[src/rtl/axi_master_pattern.sv]
// axi_master_pattern
//   Single-burst AXI-style traffic generator and checker. A command captured
//   in IDLE issues one write or read burst. Write beats carry the pattern
//   seed+k; read beats are checked against the same pattern, and mismatches
//   are counted in a saturating 16-bit error counter.
//
// Ports
//   clk, rst                 clock, synchronous active-high reset
//   CMD_START/WRITE/ADDR/LEN/SEED   command request (sampled in IDLE only)
//   RD_STALL                 forces RD_DATA_READY low
//   BUSY, DONE, ERR_CNT      status: in progress, 1-cycle done pulse, error count
//   WR_ADDR/LEN/ID/ADDR_VALID, WR_ADDR_READY      write address channel
//   WR_DATA/STRB/DATA_VALID/DATA_LAST, WR_DATA_READY, WR_BACK_ID  write data
//   RD_ADDR/LEN/ID/ADDR_VALID, RD_ADDR_READY      read address channel
//   RD_DATA/DATA_LAST/BACK_ID/DATA_VALID, RD_DATA_READY           read data
module axi_master_pattern #(
    parameter logic [1:0] WR_ID_VAL = 2'd1,
    parameter logic [3:0] RD_ID_VAL = 4'd2
) (
    input  logic        clk,
    input  logic        rst,
    input  logic        CMD_START,
    input  logic        CMD_WRITE,
    input  logic [31:0] CMD_ADDR,
    input  logic [7:0]  CMD_LEN,
    input  logic [31:0] CMD_SEED,
    input  logic        RD_STALL,
    output logic        BUSY,
    output logic        DONE,
    output logic [15:0] ERR_CNT,
    output logic [31:0] WR_ADDR,
    output logic [7:0]  WR_LEN,
    output logic [1:0]  WR_ID,
    output logic        WR_ADDR_VALID,
    input  logic        WR_ADDR_READY,
    output logic [31:0] WR_DATA,
    output logic [3:0]  WR_STRB,
    output logic        WR_DATA_VALID,
    output logic        WR_DATA_LAST,
    input  logic        WR_DATA_READY,
    input  logic [1:0]  WR_BACK_ID,
    output logic [31:0] RD_ADDR,
    output logic [7:0]  RD_LEN,
    output logic [3:0]  RD_ID,
    output logic        RD_ADDR_VALID,
    input  logic        RD_ADDR_READY,
    input  logic [31:0] RD_DATA,
    input  logic        RD_DATA_LAST,
    input  logic [3:0]  RD_BACK_ID,
    input  logic        RD_DATA_VALID,
    output logic        RD_DATA_READY
);

    localparam logic [2:0] S_IDLE  = 3'd0;
    localparam logic [2:0] S_WADDR = 3'd1;
    localparam logic [2:0] S_WDATA = 3'd2;
    localparam logic [2:0] S_RADDR = 3'd3;
    localparam logic [2:0] S_RDATA = 3'd4;
    localparam logic [2:0] S_FIN   = 3'd5;

    logic [2:0]  state_q, state_d;
    logic [7:0]  k_q, k_d;
    logic [7:0]  len_q, len_d;
    logic [31:0] seed_q, seed_d;
    logic [15:0] err_cnt_q, err_cnt_d;
    logic [31:0] wr_addr_q, wr_addr_d;
    logic [7:0]  wr_len_q, wr_len_d;
    logic [1:0]  wr_id_q, wr_id_d;
    logic [31:0] wr_data_q, wr_data_d;
    logic [31:0] rd_addr_q, rd_addr_d;
    logic [7:0]  rd_len_q, rd_len_d;
    logic [3:0]  rd_id_q, rd_id_d;

    logic [31:0] beat_data;
    logic        last_beat;
    logic        rd_fault;

    function automatic logic [15:0] sat_inc(input logic [15:0] v);
        return (v == 16'hFFFF) ? v : v + 16'd1;
    endfunction

    assign beat_data = seed_q + {24'd0, k_q};
    assign last_beat = (k_q == len_q);
    // Any number of faults in one read beat counts as a single error.
    assign rd_fault  = (RD_DATA != beat_data) || (RD_BACK_ID != RD_ID_VAL) ||
                       (RD_DATA_LAST != last_beat);

    always_comb begin
        state_d   = state_q;
        k_d       = k_q;
        len_d     = len_q;
        seed_d    = seed_q;
        err_cnt_d = err_cnt_q;
        wr_addr_d = wr_addr_q;
        wr_len_d  = wr_len_q;
        wr_id_d   = wr_id_q;
        wr_data_d = wr_data_q;
        rd_addr_d = rd_addr_q;
        rd_len_d  = rd_len_q;
        rd_id_d   = rd_id_q;
        case (state_q)
            S_IDLE: begin
                if (CMD_START) begin
                    seed_d    = CMD_SEED;
                    len_d     = CMD_LEN;
                    k_d       = 8'd0;
                    err_cnt_d = 16'd0;
                    if (CMD_WRITE) begin
                        wr_addr_d = CMD_ADDR;
                        wr_len_d  = CMD_LEN;
                        wr_id_d   = WR_ID_VAL;
                        state_d   = S_WADDR;
                    end else begin
                        rd_addr_d = CMD_ADDR;
                        rd_len_d  = CMD_LEN;
                        rd_id_d   = RD_ID_VAL;
                        state_d   = S_RADDR;
                    end
                end
            end
            S_WADDR: if (WR_ADDR_READY) state_d = S_WDATA;
            S_WDATA: begin
                if (WR_DATA_READY) begin
                    // Remember the beat so WR_DATA holds it after the burst.
                    wr_data_d = beat_data;
                    if (WR_BACK_ID != WR_ID_VAL) err_cnt_d = sat_inc(err_cnt_q);
                    // k stops at LEN so a 256-beat burst never wraps it.
                    if (last_beat) state_d = S_FIN;
                    else           k_d     = k_q + 8'd1;
                end
            end
            S_RADDR: if (RD_ADDR_READY) state_d = S_RDATA;
            S_RDATA: begin
                if (RD_DATA_VALID && !RD_STALL) begin
                    if (rd_fault) err_cnt_d = sat_inc(err_cnt_q);
                    // Completion is by beat count; an early RD_DATA_LAST is only an error.
                    if (last_beat) state_d = S_FIN;
                    else           k_d     = k_q + 8'd1;
                end
            end
            S_FIN:   state_d = S_IDLE;
            default: state_d = S_IDLE;
        endcase
    end

    always_ff @(posedge clk) begin
        if (rst) begin
            state_q   <= S_IDLE;
            k_q       <= 8'd0;
            len_q     <= 8'd0;
            seed_q    <= 32'd0;
            err_cnt_q <= 16'd0;
            wr_addr_q <= 32'd0;
            wr_len_q  <= 8'd0;
            wr_id_q   <= 2'd0;
            wr_data_q <= 32'd0;
            rd_addr_q <= 32'd0;
            rd_len_q  <= 8'd0;
            rd_id_q   <= 4'd0;
        end else begin
            state_q   <= state_d;
            k_q       <= k_d;
            len_q     <= len_d;
            seed_q    <= seed_d;
            err_cnt_q <= err_cnt_d;
            wr_addr_q <= wr_addr_d;
            wr_len_q  <= wr_len_d;
            wr_id_q   <= wr_id_d;
            wr_data_q <= wr_data_d;
            rd_addr_q <= rd_addr_d;
            rd_len_q  <= rd_len_d;
            rd_id_q   <= rd_id_d;
        end
    end

    assign BUSY          = (state_q != S_IDLE);
    assign DONE          = (state_q == S_FIN);
    assign ERR_CNT       = err_cnt_q;
    assign WR_ADDR       = wr_addr_q;
    assign WR_LEN        = wr_len_q;
    assign WR_ID         = wr_id_q;
    assign WR_ADDR_VALID = (state_q == S_WADDR);
    assign WR_DATA_VALID = (state_q == S_WDATA);
    assign WR_DATA       = (state_q == S_WDATA) ? beat_data : wr_data_q;
    assign WR_STRB       = (state_q == S_WDATA) ? 4'hF : 4'h0;
    assign WR_DATA_LAST  = (state_q == S_WDATA) && last_beat;
    assign RD_ADDR       = rd_addr_q;
    assign RD_LEN        = rd_len_q;
    assign RD_ID         = rd_id_q;
    assign RD_ADDR_VALID = (state_q == S_RADDR);
    assign RD_DATA_READY = (state_q == S_RDATA) && !RD_STALL;

endmodule
[config.mk]
export PLATFORM = ihp-sg13g2
export DESIGN_NAME = axi_master_pattern
export DESIGN_NICKNAME = d
export VERILOG_FILES = /design/src/rtl/axi_master_pattern.sv
export SDC_FILE = /design/constraint.sdc
export NUM_CORES = 1
export LEC_CHECK = 0
export BUFFER_PORTS_ARGS = -buffer_cell sg13g2_buf_4
export CAP_MARGIN = 30
export CORE_ASPECT_RATIO = 2
export CORE_MARGIN = 20
export CORE_UTILIZATION = 56
export CTS_CLUSTER_DIAMETER = 50
export DETAILED_ROUTE_END_ITERATION = 8
export PLACE_DENSITY = 0.83
export SLEW_MARGIN = 20
export SYNTH_ARGS = -nofsm -noshare
export SYNTH_HDL_FRONTEND = slang
export SYNTH_SLANG_ARGS = --single-unit
[constraint.sdc]
create_clock -name clk -period 2.4 [get_ports clk]
set_input_delay 0.12 -clock clk [delete_from_list [all_inputs] [get_ports clk]]
set_output_delay 0.12 -clock clk [all_outputs]
set_load 0.1 [all_outputs]
-- Yosys cells after proc, flatten, opt, wreduce, memory -nomap -nowiden
Cells that the tools add are included.
- register bits: 181
- input bits: 120
- word-level logic and storage cells: 72
- output and inout bits: 145
- reductions and logical operators: 16
- equal/unequal tests: 18
- $add $sub $neg: 3
- mux-type cells: 22
- bitwise operators: 1
- operators with widths (kind ; count):
    two-way mux 16 bit ; 6
    case mux 16 bit (3 select lines) ; 1
    adder 32 x 8 -> 32 bit ; 1
    two-way mux 32 bit ; 1
    two-way mux 8 bit ; 4
    inequality test 32 bit ; 1
    case mux 8 bit (3 select lines) ; 1
    two-way mux 3 bit ; 6
    adder 16 x 1 -> 16 bit (second input constant) ; 1
    equality test 16 bit (second input constant) ; 1
    case mux 3 bit (5 select lines) ; 1
    inequality test 2 x 1 -> 1 bit (second input constant) ; 5
    adder 8 x 1 -> 8 bit (second input constant) ; 1
    equality test 8 bit ; 1
    equality test 3 x 2 -> 1 bit (second input constant) ; 2
    equality test 3 bit (second input constant) ; 2
    inequality test 2 bit (second input constant) ; 3
    AND reduction 3 bit ; 2
    AND reduction 6 bit ; 1
    nonzero test 3 bit ; 2
    AND reduction 5 bit ; 1
    two-way mux 4 bit ; 1
    inequality test 4 x 2 -> 1 bit (second input constant) ; 1
    AND reduction 2 bit ; 2
    9 further kinds ; 12

-- Logic depth before layout (Yosys ltp)
- depth after elaboration: 7
- mapped depth: 17
- depth with buffers taken out: 11

-- Worst setup path before layout
Ideal clock, no wire load.
- path type: register -> register
- from: register err_cnt_q[1], in the netlist ERR_CNT[1]
- to: register err_cnt_q[11], in the netlist ERR_CNT[11]
- period minus slack after synthesis: 2.251 ns
- data required time: 2.272 ns
- setup time: 0.128 ns
- setup slack: 0.149 ns
- stages on the path, launching flop included: 13
- path buffers: 1
- arrival: 2.124 ns
- cells stage by stage: dfrbpq_1 and4_1 and4_1 and4_1 and2_1 nand3_1 nor2_1 and3_1 a21oi_1 buf_1 o21ai_1 o21ai_1 a21oi_2
- word-level cells in the longest chain between the ends: 5
- elaborated cells between the ends (all ways): 8
- classes of those cells: add/sub (1); eq/ne (1); mux (6)
- RTL lines (element ; RTL line ; text):
    start: declaration ; 65 ; logic [15:0] err_cnt_q, err_cnt_d;
    start signal: assignment ; 165 ; err_cnt_q <= err_cnt_d;
    adder 16 x 1 -> 16 bit / equality test 16 bit (equally long branches) ; 79 ; return (v == 16'hFFFF) ? v : v + 16'd1;
    two-way mux 16 bit * ; 79 ;
    two-way mux 16 bit, on equally long branches ; 135, 126 ;
    two-way mux 16 bit, on equally long branches ; 134, 123 ;
    case mux 16 bit (3 select lines) * ; 101 ; case (state_q)
Every way passes the cells marked *; elsewhere a longest branch is shown, timed or not. The select of a mux whose other input is x is not followed.
A chain may end at the register's enable or synchronous reset.

-- Worst setup path after layout
- from: register k_q[5]
- to: register err_cnt_q[3], in the netlist ERR_CNT[3]
- word-level cells in the longest chain between the ends: 6
- elaborated cells between the ends (all ways): 8
- classes of those cells: add/sub (1); eq/ne (4); reduce/logical (3)
- RTL lines (element ; RTL line ; text):
    start: declaration ; 62 ; logic [7:0] k_q, k_d;
    start signal: assignment ; 162 ; k_q <= k_d;
    adder 32 x 8 -> 32 bit ; 82 ; assign beat_data = seed_q + {24'd0, k_q};
    inequality test 32 bit ; 85 ; assign rd_fault = (RD_DATA != beat_data) || (RD_BACK_ID != RD_ID_VAL) ||
    logical OR 1 bit ; 85 ;
    logical OR 1 bit * ; 85 ;
    inequality test 2 bit (no source line) * ; n/a ;
    AND reduction 6 bit (no source line) * ; n/a ;
Every way passes the cells marked *; elsewhere a longest branch is shown, timed or not.

==> impl_metrics.py <==
metrics = {
    "outcome": {
        "status": "finished with violations",
        "violations": "max-fanout violations, negative setup slack",
    },
    "cts": {
        "cts_made_buffers": 49,
        "clock_sinks": 181,
        "cts_root_buffer": "buf_8",
        "cts_tree": "built",
        "clk_latency_ps": 380,
        "clk_path_buf_depth": 3,
        "cts.clk_slew.worst_paths_ps": 30,
        "cts_max_level": 5,
    },
    "sta": {
        "fin_tns_setup_ps": -2600,
        "finalWorstSetupSlack_ps": -178,
        "drv_fanout": 1,
        "setup_viol": 16,
        "fin_crit_ps": 2580,
        "fmax_ghz": 0.388,
        "final.period_utilization_pct": 107,
        "slew_headroom_pct": 81.1,
        "clock_skew_ps": 10.7,
        "rsz0062_at_grt": "yes",
        "finalHoldViolations": 0,
        "worst-slew-pin-transition_ps": 473,
        "drv_slew": 0,
    },
    "setup_path": {
        "critPathArrivalTime_ps": 2820,
        "startpoint_type": "flip-flop",
        "r2r-start": "k_q[5]$_SDFFE_PP0P_",
        "worstSetupPathType": "reg -> reg",
        "worst_ep_required_time_ps": 2650,
        "path_max_fanout": 5,
        "startpoint": "k_q[5]$_SDFFE_PP0P_",
        "r2r_cells": 16,
        "endpoint_kind": "flip-flop",
    },
    "placement": {
        "dp_hpwl_um": 44900,
        "preCtsSetupSlack_ps": -112,
        "place.gp.congestion": 0.638,
        "dp_cells": 1849,
        "post_dp_cell_area_um2": 25100,
        "port_buffers": 260,
    },
    "layout": {
        "layout.nets": 2129,
        "fin_area_um2": 28400,
        "area_growth_pct": 43.8,
        "drive_gt1_share_pct": 19.0,
        "final_cells": 2018,
        "finish.utilization_pct": 82.2,
        "final_common_cell": "nand2_1",
        "final_cell_mix": "298 x nand2_1, 257 x buf_4, 181 x tiehi",
        "diodes": 0,
    },
    "min_path": {
        "hold_start": "RD_ADDR_READY",
        "hp-class": "in -> reg",
        "holdPathStages": 4,
    },
    "global_route": {
        "track_usage_pct": 14.9,
        "overflow": 0,
        "grt_pass1_wl_um": 86800,
        "grt_max_degree": 17,
        "grt_pass1_vias": 11500,
        "grt_antenna_before_repair": 0,
    },
    "routing": {
        "vias_per_cell": 6.14,
        "vias": 12400,
        "first_pass_iters": 5,
        "route.detailed.drc": 0,
        "wl_per_cell_um": 29.6,
        "drtAntennaViolNets": 0,
        "first_iter_violations": 1235,
        "wirelength_um": 59800,
    },
    "synthesis": {
        "ys_types": 37,
        "synth.avg_cell_area_um2": 14.5,
        "synthFlopType": "dfrbpq_1",
        "ys.warnings.count": 1,
        "synth_area_um2": 19700,
        "ys_seq_elements": 181,
        "synth_cells": 1363,
        "seq_area_frac_synth_pct": 44.9,
    },
    "floorplan": {
        "std_cell_rows": 69,
        "design.core.area_um2": 34600,
        "dieArea_um2": 52800,
        "die_h_um": 306,
        "tap-cell-count": 0,
        "initial_core_util_pct": 57.1,
        "pin_count": 265,
        "die_w_um": 173,
    },
    "flow_run": {
        "cap_violations": 0,
    },
    "pwr": {
        "vdd_ir_drop_max_uv": 13200,
        "p_leak_nw": 627,
        "p_per_area_nw_per_um2": 413,
    },
}
## state kept, by name, indices dropped and copies added (netlist names)
signal     cells
RD_LEN         8
k_q            8
WR_LEN         8
WR_ADDR       32
ERR_CNT       16
state_q        3
seed_q        32
len_q          8
WR_ID          1
wr_data_q     32
RD_ADDR       32
RD_ID          1
## final timing paths
| kind | to | slack, ps |
|---|---|---|
| min | state_q[0]$_SDFFE_PP0P_ | 70 |
| min reg2reg | RD_ADDR[8]$_SDFFE_PP0P_ | 300 |
| max | ERR_CNT[3]$_SDFFE_PP0P_ | -180 |
| max reg2reg | ERR_CNT[3]$_SDFFE_PP0P_ | -180 |
## metrics by stage
stage / power, mW / hold slack, ps
floorplan: 7.36 / 226
global placement: 8.41 / 285
detailed placement: 8.47 / 292
CTS: 11.5 / 21.1
global route: 12.1 / 63.4
finish: 11.7 / 68.4
## cell type report
class	instances	area, µm²
clock buffer	49	1500
clock inverter	11	59.9
fill	1330	6170
inverter	26	143
multi-input combinational	1017	9620
sequential	181	8880
tie	185	1340
timing repair buffer	549	6840
## critical path: stages (launching register included)
cell	delay [ps]
dfrbpq_1	210
nor2_1	70
o21ai_1	190
a221oi_1	130
buf_4	120
a22oi_1	190
buf_1	170
nand3_1	160
buf_1	170
a22oi_1	100
nand4_1	140
nor4_2	220
nand4_1	230
buf_4	150
buf_2	90
nand3_1	50
a21oi_2	70
## logic make-up (layout without fill, tap and decap cells)
group           Yosys count  in the layout  share of synthesized area (%)
simple gates            624            624                           25.9
compound gates          289            289                           14.2
flops                   181            181                           44.9
buf+inv                 163            635                           6.71
xor+xnor                 77             77                           5.66
mux                      27             27                           2.48
other cells               2            185                         0.0735
## per-layer routing
layer   share of wire, %  vias to the layer above  wire length [µm]  GRT usage, %
Metal5              0.33                        -               196         0.103
Metal4                12                       20              7300          3.19
Metal3                37                      819             22000          18.7
Metal2                51                     5753             30300          39.8
Metal1                 -                     5804                 -             -
## power breakdown
part           internal (mW)  switching [mW]
sequential              4.61           0.184
clock                   1.99            1.02
combinational           1.24            2.67
total                   7.84            3.88
## what timing repair did
action,CTS,global route
endpoints found under the setup margin,17,34
setup buffers,11,25
hold buffers,74,0
resized for setup,9,33
pin swaps,11,35
endpoints found under the hold margin,120,0
## cells in the mapped netlist, types with 4 or more instances
cell	number	share of area (%)
a21o_1	13	0.84
a21oi_1	166	7.6
a21oi_2	9	0.66
a221oi_1	12	0.88
a22oi_1	12	0.66
and2_1	24	1.1
and3_1	7	0.45
and4_1	8	0.59
buf_1	112	4.1
buf_2	15	0.69
buf_4	5	0.37
dfrbpq_1	181	45
inv_1	26	0.72
mux2_1	27	2.5
nand2_1	302	11
nand2b_1	15	0.69
nand3_1	28	1.3
nand3b_1	4	0.26
nand4_1	30	1.7
nor2_1	114	4.2
nor2b_1	29	1.3
nor3_1	37	1.7
nor4_1	7	0.39
o21ai_1	77	3.5
or2_1	8	0.37
xnor2_1	57	4.2
xor2_1	20	1.5
No activity file was read; power rests on OpenSTA's default activity.
